## src/rtl/fetch_pkg.sv

```systemverilog
// Shared definitions for the instruction fetch unit.
package fetch_pkg;

  localparam int          INST_W           = 32;
  localparam logic [31:0] DEFAULT_RESET_PC = 32'h0000_0000;

  typedef enum logic [1:0] {
    IDLE = 2'd0,
    REQ  = 2'd1,
    HOLD = 2'd2,
    ERR  = 2'd3
  } fetchState_t;

  // Instruction addresses must sit on a 4-byte boundary.
  function automatic logic isAligned(input logic [31:0] addr);
    return addr[1:0] == 2'b00;
  endfunction

endpackage

```

## src/rtl/fetch_timeout.sv

```systemverilog
// Counts cycles a fetch request waits for its acknowledge.
// expired pulses on the cycle that completes the ACK_TIMEOUT-th unacknowledged wait.
module fetch_timeout #(
  parameter int unsigned ACK_TIMEOUT = 16
) (
  input  logic clk,
  input  logic rst,
  input  logic clear,
  input  logic enable,
  output logic expired
);

  localparam int unsigned CNT_W = $clog2(ACK_TIMEOUT + 1);
  localparam logic [CNT_W-1:0] LAST = CNT_W'(ACK_TIMEOUT - 1);

  logic [CNT_W-1:0] count;

  assign expired = enable && (count == LAST);

  // Wait counter: cleared outside a request, advanced on each unacknowledged cycle.
  always_ff @(posedge clk) begin
    if (rst || clear) begin
      count <= '0;
    end else if (enable && !expired) begin
      count <= count + CNT_W'(1);
    end
  end

endmodule

```

## src/rtl/fetch_unit.sv

```systemverilog
// Instruction fetch unit: issues one memory request per fetch phase, holds the
// returned word for decode, and handles redirects and request faults.
module fetch_unit
  import fetch_pkg::*;
#(
  parameter logic [31:0] RESET_PC    = DEFAULT_RESET_PC,
  parameter int unsigned ACK_TIMEOUT = 16
) (
  input  logic              clk,
  input  logic              rst,
  input  logic              FeEn,
  input  logic              Advance,
  input  logic              BrTaken,
  input  logic [31:0]       BrTarget,
  output logic              ImReq,
  output logic [31:0]       ImAddr,
  input  logic              ImAck,
  input  logic [INST_W-1:0] ImData,
  output logic              InstValid,
  output logic [INST_W-1:0] Inst,
  output logic [31:0]       Pc,
  output logic              FetchErr
);

  fetchState_t       state;
  logic [31:0]       pcQ;
  logic [INST_W-1:0] instQ;
  logic              waitClear;
  logic              waitEnable;
  logic              waitExpired;

  // The counter only runs while a request is outstanding; a redirect restarts it.
  assign waitClear  = (state != REQ) || BrTaken;
  assign waitEnable = (state == REQ) && !ImAck;

  fetch_timeout #(
    .ACK_TIMEOUT(ACK_TIMEOUT)
  ) uTimeout (
    .clk    (clk),
    .rst    (rst),
    .clear  (waitClear),
    .enable (waitEnable),
    .expired(waitExpired)
  );

  // Outputs decode directly from state, so request and valid are mutually exclusive.
  assign ImReq     = (state == REQ);
  assign ImAddr    = pcQ;
  assign InstValid = (state == HOLD);
  assign Inst      = instQ;
  assign Pc        = pcQ;
  assign FetchErr  = (state == ERR);

  // Fetch sequencing; a redirect overrides every other event in the same cycle.
  always_ff @(posedge clk) begin
    if (rst) begin
      state <= IDLE;
      pcQ   <= RESET_PC;
      instQ <= '0;
    end else if (BrTaken) begin
      pcQ   <= BrTarget;
      state <= isAligned(BrTarget) ? IDLE : ERR;
    end else begin
      unique case (state)
        IDLE: begin
          if (FeEn) state <= REQ;
        end
        REQ: begin
          if (ImAck) begin
            instQ <= ImData;
            state <= HOLD;
          end else if (waitExpired) begin
            state <= ERR;
          end
        end
        HOLD: begin
          if (Advance) begin
            pcQ   <= pcQ + 32'd4;
            state <= IDLE;
          end
        end
        ERR: begin
          state <= ERR;
        end
      endcase
    end
  end

endmodule

```

## config.mk

```make
export PLATFORM = ihp-sg13g2
export DESIGN_NAME = fetch_unit
export DESIGN_NICKNAME = d
export VERILOG_FILES = /design/src/rtl/fetch_pkg.sv /design/src/rtl/fetch_timeout.sv /design/src/rtl/fetch_unit.sv
export SDC_FILE = /design/constraint.sdc
export NUM_CORES = 1
export LEC_CHECK = 0
export BUFFER_PORTS_ARGS = -buffer_cell sg13g2_buf_2
export CAP_MARGIN = 0
export CORE_MARGIN = 20
export CORE_UTILIZATION = 45
export CTS_CLUSTER_DIAMETER = 30
export CTS_CLUSTER_SIZE = 5
export DETAILED_ROUTE_END_ITERATION = 6
export PLACE_DENSITY = 0.75
export SETUP_SLACK_MARGIN = 0.5
export SYNTH_ARGS = -nofsm -noshare
export SYNTH_HDL_FRONTEND = slang
export SYNTH_SLANG_ARGS = --single-unit
```

## constraint.sdc

```tcl
create_clock -name clk -period 1.9 [get_ports clk]
set_clock_uncertainty 0.1 [all_clocks]
set_input_delay 0.095 -clock clk [delete_from_list [all_inputs] [get_ports clk]]
set_output_delay 0.095 -clock clk [all_outputs]
set_load 0.1 [all_outputs]
```

==> metrics.md, run 1 <==
| Metric | Value |
|---|---|
| Via Count | 4013 |
| Critical Path RT | 2020 ps |
| Pwr/cell area | 380 nW/um^2 |
| Metal2 Routed Length | 10.5 mm |
| Final Instance Area | 10500 sq um |
| Core Area | 14300 sq um |
| Cell with the most instances after synthesis | nand2_1 |
| CTS tree | built |
| Placer Congestion | 0.590 |
| Initial DRC count | 218 |
| Rel. slew slack | 87.6% |
| CP startpoint kind | flop |
| Reg clk slew, reported paths | 40 ps |
| Final WS setup | 563 ps |
| Residual DRC count | 0 |
| Post-detailed-route count of antenna-violating nets | 0 |
| Share of the synthesized area in the top cell type | 51.8% |
| Die X | 162 um |
| Area leader, netlist | dfrbpq_1 |
| LEAKAGE | 326 nW |
| Post-placement cell count | 653 |
| Max Fclk | 748 MHz |
| Global-route wire length before repair | 27.7 mm |
| Drt wl/cell | 24.5 um |
| Max-fanout violation count | 1 |
| Commonest cells post-synth | nand2_1 (93), dfrbpq_1 (71), a21oi_1 (68) |
| Hold Crit Class | input pin to flop |
| Crit end category | flop |
| Final Max Slew Viols | 0 |
| Routed WL | 18.8 mm |
| Routed Metal4 length | 578 um |
| Detailed Routing Iterations Pass 1 | 4 |
| Fin crit share | 70.3% |
| Clock tree buffer depth | 2 |
| Worst slew pin tran | 312 ps |
| Max cap viols | 0 |
| Minimum clock period | 1340 ps |
| Status | finished with violations |
| Nets@finish | 823 |
| Die ar. | 26300 sq um |
| H-tree depth | 4 |
| TNS Setup | 0 ps |
| Count of cell types in the netlist | 27 |
| Largest net degree at the start of global routing | 17 |
| Synth Instances | 438 |
| Clock Root Buffer | buf_4 |
| Synthesis Warnings | 1 |
| Buffers added on ports | 168 |
| Ranking of synthesized cells by area | dfrbpq_1 (52%), nand2_1 (10%), a21oi_1 (9.2%) |
| Peak supply drop | 9600 uV |
| Unrepaired setup endpoints after global routing | true |
| Placed Area | 8710 sq um |
| Crit Path Max Fanout | 6 |
| CTS Buf Count | 17 |
| Final cell count without fillers | 766 |
| Syn Area/Cell | 15.3 sq um |
| Post-synth top flop | dfrbpq_1 |
| Via density | 5.24 |
| Vias in the first global route | 3974 |
| Worst Path Arrival | 1460 ps |
| Setup CP Type | flop to flop |
| Post-DP HPWL | 14.0 mm |
| Register area share after synthesis | 51.8% |
| Worst skew pair latency | 340 ps |
| Row cnt | 31 |
| Die height | 162 um |
| Tap Cells | 0 |
| Share of layout cells above drive strength 1 | 30.4% |
| Grt ovf | 0 |
| Initial antenna violation count | 0 |
| Final Hold Vio Count | 0 |
| Diode count | 0 |
| Clk sinks | 71 |
| Mapped Area | 6720 sq um |
| Starting Density | 47.0% |
| Failing checks | max-fanout violations |
| Final Setup Violations | 0 |
| DP Worst Slack | 413 ps |
| IO Count | 169 |
| WL Metal3 | 7.76 mm |
| Seq cells post-synth | 71 |
| Area grow syn2layout | 56.7% |
| GRT Util Overall | 9.53% |
## registers in the layout, indices dropped and copies added, names as in the netlist
| register | count |
|---|---|
| Inst | 32 |
| uTimeout.count | 5 |
| state | 2 |
| ImAddr | 32 |
## timing repair
item	CTS	global route
endpoints found under the setup margin	21	42
gates resized for setup	3	9
hold endpoints to repair	71	0
pin swaps	2	1
setup buffers	3	4
gates cloned	0	0
hold buffers	74	0
## routing by layer
layer | share of wire, % | up-vias | GRT usage [%]
Metal5 | 0.032 | - | 0
Metal1 | - | 2071 | -
Metal3 | 41 | 105 | 13.8
Metal4 | 3.1 | 2 | 0
Metal2 | 56 | 1835 | 25.8
## placed cells by master, fill, tap and decap left out, drive strengths merged, types with 2 or more instances in the layout
cell type	instances
nor4	15
xor2	6
tiehi	71
nand3	7
dlygate4sd3	74
and3	7
nand2	93
nand2b	6
a221oi	3
nand4	5
xnor2	21
nand3b	2
nor2	11
nor3	7
buf	232
o21ai	24
and4	3
dfrbpq	71
or2	4
and2	6
inv	26
a21oi	68
## critical path, cell delays in order (launching register included)
cell and delay, ps:
dfrbpq_2 210, and4_1 190, nand4_1 100, buf_2 110, buf_1 100, nor4_1 200, xnor2_1 140, a21oi_1 80
## per-stage QoR
| stage | util, % | hold slack (ps) | total power, mW |
|---|---|---|---|
| final | 73.7 | 26.8 | 4.00 |
| after global routing | 73.7 | 13.6 | 4.13 |
| after detailed placement | 61.0 | 170 | 2.79 |
| after CTS | 73.2 | 29.6 | 4.02 |
| after floorplan | - | 101 | 2.63 |
| after global placement | 61.0 | 166 | 2.79 |
## path summary, 6_finish.rpt
path | startpoint | to | slack [ps] | cells after the start
hold / removal | BrTaken | ImAddr[0] | 30 | 4
setup reg to reg | ImAddr[5] | ImAddr[31] | 560 | 7
hold reg to reg | uTimeout.count[4] | uTimeout.count[4] | 190 | 2
setup / recovery | ImAddr[5] | ImAddr[31] | 560 | 7
## area by class of cell
class / instances / area, sq um
timing repair buffer: 283 / 3070
clock inverter: 9 / 49.0
tie: 71 / 515
clock buffer: 23 / 435
multi-input combinational: 292 / 2850
inverter: 17 / 92.5
fill: 603 / 3760
sequential: 71 / 3520
## cells by family (layout without fill, tap and decap cells)
logic type,count (synthesis),count (layout),synth area share [%]
and+or+nand+nor,168,168,21.2
AOI/OAI and AO/OA,96,96,13.2
buffers and inverters,74,332,7.59
DFF,71,71,51.8
xor gates and xnor gates,27,27,5.83
other,1,71,0.108
muxes,1,1,0.270
## report_power, final
group          internal, mW  switching, mW
Clock                 0.685          0.438
Combinational         0.221          0.512
Sequential             2.10         0.0455
Note: power is estimated with default switching activity, not from simulation.
==> run 2: changes to the inputs <==
- clock period: 1.9 -> 1.3 ns (I/O delays scaled with it)
==> run 2 against run 1 <==
The flow now stops in clock tree synthesis (4_1_cts). Area after synthesis is the same. Synthesized cell count is the same.
==> metrics.md, run 2 <==
| Metric | Value |
|---|---|
| Area leader, netlist | dfrbpq_1 |
| Cts hold-fix bufs | 74 |
| Die X | 162 um |
| Synth Instances | 438 |
| Count of cell types in the netlist | 27 |
| Syn Area/Cell | 15.3 sq um |
| Post_cts resized | 377 |
| Failed at | clock tree synthesis (4_1_cts) |
| Log Error | [ERROR DPL-0038] Utilization greater than 100%, impossible to legalize |
| Share of the synthesized area in the top cell type | 51.8% |
| Post-CTS setup buffers | 49 |
| Post-DP HPWL | 13.9 mm |
| Seq cells post-synth | 71 |
| H-tree depth | 4 |
| Buffers added on ports | 168 |
| Clk sinks | 71 |
| Commonest cells post-synth | nand2_1 (93), dfrbpq_1 (71), a21oi_1 (68) |
| Clock tree buffer depth | 2 |
| IO Count | 169 |
| Clock Root Buffer | buf_4 |
| Placer Congestion | 0.582 |
| Starting Density | 47.0% |
| Placed Area | 9220 sq um |
| Post-synth top flop | dfrbpq_1 |
| Register area share after synthesis | 51.8% |
| Die height | 162 um |
| Synthesis Warnings | 1 |
| Cell with the most instances after synthesis | nand2_1 |
| Mapped Area | 6720 sq um |
| Ranking of synthesized cells by area | dfrbpq_1 (52%), nand2_1 (10%), a21oi_1 (9.2%) |
| Status | aborted with a tool error |
| CTS Buf Count | 17 |
| Row cnt | 31 |
## run 2: cell counts after synthesis
Identical to the previous run, type by type.
## run 2: through the flow
| step | cells | utilization, % | hold WS [ps] | setup TNS (ps) | worst slack, ps |
|---|---|---|---|---|---|
| 2_1_floorplan | 508 | - | 68.2 | -2190 | -163 |
| 3_3_place_gp | 678 | 64.5 | 138 | 0 | 30.7 |
| 3_5_place_dp | 678 | 64.5 | 142 | 0 | 10.8 |
## run 2: cells by family after synthesis
group	after synthesis	synth area share, %
AOI/OAI and AO/OA	96	13.2
buffers and inverters	74	7.59
xor gates and xnor gates	27	5.83
other	1	0.108
muxes	1	0.270
and+or+nand+nor	168	21.2
DFF	71	51.8
==> run 3: changes to the inputs <==
- CORE_UTILIZATION: 45 -> 30
- CTS_CLUSTER_DIAMETER: 30 -> unset
- CTS_CLUSTER_SIZE: 5 -> unset
- PLACE_DENSITY: 0.75 -> unset
- PLACE_DENSITY_LB_ADDON: unset -> 0.15
- SETUP_SLACK_MARGIN: 0.5 -> unset
==> run 3 against run 2 <==
The flow now finishes, with violations (max-fanout violations).
==> metrics.md, run 3 (same netlist as run 1, synthesis figures left out) <==
| Metric | Value |
|---|---|
| Vias in the first global route | 4015 |
| Multi-input logic area | 2850 sq um |
| Area grow syn2layout | 64.4% |
| Drt wl/cell | 23.9 um |
| Die X | 190 um |
| Register area | 3520 sq um |
| Unrepaired setup endpoints after global routing | true |
| Metal2 Routed Length | 9.93 mm |
| Die ar. | 36000 sq um |
| Placer Congestion | 0.568 |
| CP startpoint kind | input pin |
| Min-Delay Path Depth | 4 |
| Via density | 4.86 |
| Hold Crit Class | input pin to flop |
| Die height | 190 um |
| Row cnt | 38 |
| Fin crit share | 96.1% |
| Reg clk slew, reported paths | 30 ps |
| Final Hold Vio Count | 0 |
| Number of cells on the worst reg-to-reg path | 7 |
| Failing checks | max-fanout violations |
| Critical Path RT | 1380 ps |
| Final Max Slew Viols | 0 |
| GRT Util Overall | 6.92% |
| Buffers added on ports | 168 |
| Diode count | 0 |
| DP Worst Slack | -3.49 ps |
| Peak supply drop | 13200 uV |
| LEAKAGE | 727 nW |
| Max cap viols | 0 |
| Worst skew pair latency | 300 ps |
| Worst R2R Setup Slack | 50 ps |
| CTS tree | built |
| Most frequent cells in the layout | buf_2 (179), nand2_1 (92), tiehi (71) |
| Worst hold start | BrTaken |
| Status | finished with violations |
| Worst hold slack | 21.7 ps |
| Max Fclk | 800 MHz |
| Most common cell after layout, fill and taps aside | buf_2 |
| Clock tree buffer depth | 2 |
| Final Setup Violations | 0 |
| Pwr/cell area | 626 nW/um^2 |
| Worst reg2reg startpoint | ImAddr[5] |
| Routed WL | 18.6 mm |
| IO Count | 169 |
| Clk sinks | 71 |
| Detailed Routing Iterations Pass 1 | 4 |
| Core Area | 21400 sq um |
| Grt ovf | 0 |
| Nets@finish | 839 |
| Via Count | 3795 |
| Minimum clock period | 1250 ps |
| Initial antenna violation count | 0 |
| Layout fillers | 1261 |
| Residual DRC count | 0 |
| Post-DP HPWL | 14.5 mm |
| Clock Root Buffer | buf_8 |
| Hold worst-path end | ImAddr[8] |
| Worst Path Arrival | 1330 ps |
| Rel. slew slack | 89.4% |
| Final WS setup | 50.1 ps |
| Starting Density | 31.3% |
| Global-route wire length before repair | 28.0 mm |
| WL Metal3 | 8.61 mm |
| Tap Cells | 0 |
| Post-detailed-route count of antenna-violating nets | 0 |
| Largest net degree at the start of global routing | 17 |
| CTS Buf Count | 17 |
| Share of layout cells above drive strength 1 | 31.2% |
| Initial DRC count | 131 |
| Max-fanout violation count | 1 |
| Routed Metal4 length | 108 um |
| Worst slew pin tran | 265 ps |
| H-tree depth | 4 |
| Reg-to-reg endpoint | ImAddr[20] |
| Setup CP Type | input pin to flop |
| Crit end category | flop |
| Crit Path Max Fanout | 8 |
==> run 3: worst max path at each step <==
| stage | slack (ps) | from | to | cells after the start |
|---|---|---|---|---|
| floorplan | -170 | state[1] | ImAddr[26] | 6 |
| global placement | 0.4 | ImAddr[5] | ImAddr[22] | 7 |
| detailed placement | -3 | ImAddr[5] | ImAddr[20] | 7 |
| CTS | 2 | ImAddr[5] | ImAddr[20] | 7 |
| global route | -20 | ImAddr[22] | ImAddr[29] | 6 |
| finish | 50 | rst | state[0] | 6 |
==> run 3: what timing repair did <==
action / in CTS / in global routing
pin swaps: 4 / 8
hold endpoints to repair: 69 / 0
setup endpoints to repair: 1 / 41
setup buffers: 2 / 2
hold buffers: 70 / 0
resized for setup: 0 / 5
==> run 3: area by class of cell <==
type | instances | area share, %
flip-flops and latches | 71 | 31.9
multi-input cells | 292 | 25.8
tie cells | 71 | 4.66
repair buffers | 299 | 29.3
inverters | 17 | 0.838
clock inverters | 9 | 0.443
clock buffers | 22 | 7.11
==> run 3: report_power, final <==
part	internal, mW	switching [mW]	total [mW]
Clock	1.90	0.791	2.69
Combinational	0.335	0.764	1.10
Sequential	3.08	0.0444	3.12
==> run 3: critical path: stages <==
cell	delay [ps]
dlygate4sd3_1	360
buf_2	120
inv_1	200
o21ai_1	130
a21oi_1	80
dlygate4sd3_1	370
==> run 3: stage by stage <==
| step | power, mW | utilization, % | setup TNS [ps] | cell area, sq um | instances |
|---|---|---|---|---|---|
| floorplan | 3.85 | - | -2230 | 7370 | 508 |
| global placement | 4.11 | 42.0 | 0 | 9000 | 676 |
| detailed placement | 4.11 | 42.0 | -3.49 | 9000 | 676 |
| CTS | 6.98 | 51.3 | 0 | 11000 | 779 |
| global route | 7.15 | 51.5 | -56.7 | 11000 | 781 |
| finish | 6.91 | 51.5 | 0 | 11000 | 781 |
==> run 3: per-layer routing <==
| layer | up-vias | part of all wire (%) | GRT usage, % |
|---|---|---|---|
| Metal5 | - | 0 | 0 |
| Metal4 | 0 | 0.58 | 0 |
| Metal3 | 25 | 46 | 11.3 |
| Metal2 | 1673 | 53 | 17.0 |
| Metal1 | 2097 | - | - |
==> run 4: changes to the inputs <==
- ABC_AREA: unset -> 1
- SYNTH_HIERARCHICAL: unset -> 1
- clock period: 1.3 -> 1.41 ns (I/O delays scaled with it)
==> run 4 against run 3 <==
The flow finishes with violations (max-fanout violations, negative setup slack). Via count increased by 7.6%. Sequential power shrank 7.1%. Critical path depth up 10. Flip-flop and latch count is the same. Synthesized cell count up 6.6%. Worst hold slack improved by 5.8 ps. Clock power decreased by 7%. Sequential share of layout area shrank 0.49 points. Core utilization fell by 1.4 points. Final area grew 0.56%. Power fell by 5.7%. Critical path type is now flop to flop. Critical endpoint is now ImAddr[31].
==> metrics.md, run 4 <==
| Metric | Value |
|---|---|
| Via density | 4.86 |
| Worst reg2reg startpoint | ImAddr[3] |
| Fin crit share | 146% |
| Most frequent cells in the layout | buf_2 (176), buf_1 (85), inv_1 (73) |
| Metal2 Routed Length | 10.5 mm |
| Die ar. | 36400 sq um |
| Count of cell types in the netlist | 27 |
| Critical Path RT | 1490 ps |
| CTS tree | built |
| Drt wl/cell | 22.4 um |
| Mapped Area | 6820 sq um |
| CTS Buf Count | 17 |
| Worst Path Arrival | 2140 ps |
| Failing checks | max-fanout violations, negative setup slack |
| Row cnt | 39 |
| LEAKAGE | 766 nW |
| Nets@finish | 897 |
| Placer Congestion | 0.559 |
| DP Worst Slack | -621 ps |
| Largest net degree at the start of global routing | 17 |
| H-tree depth | 4 |
| Post-synth top flop | dfrbpq_1 |
| Setup CP Type | flop to flop |
| Synthesis Warnings | 4 |
| Final Hold Vio Count | 0 |
| Share of the synthesized area in the top cell type | 51.0% |
| WL Metal3 | 8.15 mm |
| Global-route wire length before repair | 28.4 mm |
| Final Max Slew Viols | 0 |
| Starting Density | 30.8% |
| Area grow syn2layout | 62.8% |
| Commonest cells post-synth | a21oi_1 (72), dfrbpq_1 (71), inv_1 (70) |
| Most common cell after layout, fill and taps aside | buf_2 |
| Crit Path Max Fanout | 3 |
| Buffers added on ports | 168 |
| Worst skew pair latency | 300 ps |
| Hold Crit Class | input pin to flop |
| Final core utilization | 50.2% |
| Worst hold start | FeEn |
| Seq cells post-synth | 71 |
| Status | finished with violations |
| Area leader, netlist | dfrbpq_1 |
| Residual DRC count | 0 |
| Crit end category | flop |
| Rel. slew slack | 90.6% |
| Grt ovf | 0 |
| Final WS setup | -644 ps |
| Peak supply drop | 14800 uV |
| Compound-gate portion of the synthesized area | 19.6% |
| Initial DRC count | 134 |
| Vias in the first global route | 4258 |
| Hold worst-path end | state[0] |
| Largest family of logic cells by synthesized area | compound AO/OA/AOI/OAI gates |
| Tap Cells | 0 |
| Ranking of synthesized cells by area | dfrbpq_1 (51%), a21oi_1 (9.6%), inv_1 (5.6%) |
| GRT Util Overall | 6.97% |
| Die X | 191 um |
| Register area share after synthesis | 51.0% |
| Power Total | 6.52 mW |
| IO Count | 169 |
| Worst hold slack | 27.5 ps |
| Final Setup Violations | 17 |
| CP startpoint kind | flop |
| Cell with the most instances after synthesis | a21oi_1 |
| Worst slew pin tran | 236 ps |
| Worst R2R Setup Slack | -640 ps |
| Max cap viols | 0 |
| Unrepaired setup endpoints after global routing | true |
| Reg-to-reg endpoint | ImAddr[31] |
| Max-fanout violation count | 1 |
| Number of cells on the worst reg-to-reg path | 16 |
| Synth Instances | 467 |
| Top Metal Used | Metal4 |
| Initial antenna violation count | 0 |
| Post-synthesis simple-gate area fraction | 16.6% |
| Via Count | 4083 |
| Routed WL | 18.8 mm |
| Detailed Routing Iterations Pass 1 | 4 |
| Clk sinks | 71 |
| Max Fclk | 487 MHz |
| Clock tree buffer depth | 2 |
| Post-synthesis share of cell area spent on xor and xnor gates | 0.425% |
| Post-DP HPWL | 14.6 mm |
| Post-synthesis mux area share | 0% |
| Core Area | 22100 sq um |
| Diode count | 0 |
| Reg clk slew, reported paths | 30 ps |
| Die height | 191 um |
| Minimum clock period | 2050 ps |
| Pwr/cell area | 587 nW/um^2 |
| Routed Metal4 length | 220 um |
| Syn Area/Cell | 14.6 sq um |
| Share of layout cells above drive strength 1 | 27.9% |
| Clock Root Buffer | buf_8 |
| Post-detailed-route count of antenna-violating nets | 0 |
| Min-Delay Path Depth | 6 |
==> run 4: timing repair <==
action / CTS / global route
pin swaps: 0 / 9
endpoints found under the hold margin: 70 / 0
setup buffers: 3 / 6
setup endpoints to repair: 17 / 34
hold buffers: 69 / 0
resized for setup: 6 / 6
==> run 4: critical path, stage by stage, from the launching register on <==
cell	delay, ps
dfrbpq_2	190
nand2_2	60
nor3_2	90
nand4_1	150
nor3_2	110
nand4_1	150
nor3_2	110
nand4_1	210
nor3_2	130
nand4_1	110
buf_2	110
nor3_2	110
nand2_2	80
nand2_2	30
nand3_1	90
nand2_2	50
a21oi_2	50
==> run 4: how the worst max path moves through the flow <==
stage,start,endpoint,slack [ps],cells after the start
6_report,ImAddr[3],ImAddr[31],-640,16
3_3_place_gp,ImAddr[4],ImAddr[31],-570,16
3_5_place_dp,ImAddr[3],ImAddr[31],-620,16
5_1_grt,ImAddr[3],ImAddr[31],-870,16
4_1_cts,ImAddr[3],ImAddr[31],-630,16
2_1_floorplan,ImAddr[3],ImAddr[31],-1020,15
==> run 4: per-stage QoR <==
step	area, sq um	TNS [ps]	instances
floorplan	7400	-10230	536
global placement	9090	-5170	736
detailed placement	9090	-5830	736
CTS	11100	-6150	839
global route	11100	-9660	840
finish	11100	-6380	840
==> run 4: layer usage <==
layer | vias to the layer above | global-route usage [%]
Metal4 | 0 | 0.0617
Metal5 | - | 0
Metal2 | 1778 | 18.0
Metal3 | 53 | 10.7
Metal1 | 2252 | -
==> run 4: report_power, final <==
group	switching (mW)	total [mW]	internal [mW]
registers	0.0463	2.90	2.86
logic	0.799	1.13	0.326
clock network	0.731	2.50	1.76
==> run 4: area by class of cell <==
type	count	area, sq um
fillers	1322	11000
flip-flops and latches	71	3490
repair buffers	326	3330
multi-input cells	270	2550
clock buffers	23	793
tie cells	71	515
inverters	70	392
clock inverters	9	49.0
==> run 4: logic make-up after synthesis <==
group,after synthesis
DFF,71
buffers and inverters,124
and+or+nand+nor,128
other,2
AOI/OAI and AO/OA,140
xor gates and xnor gates,2
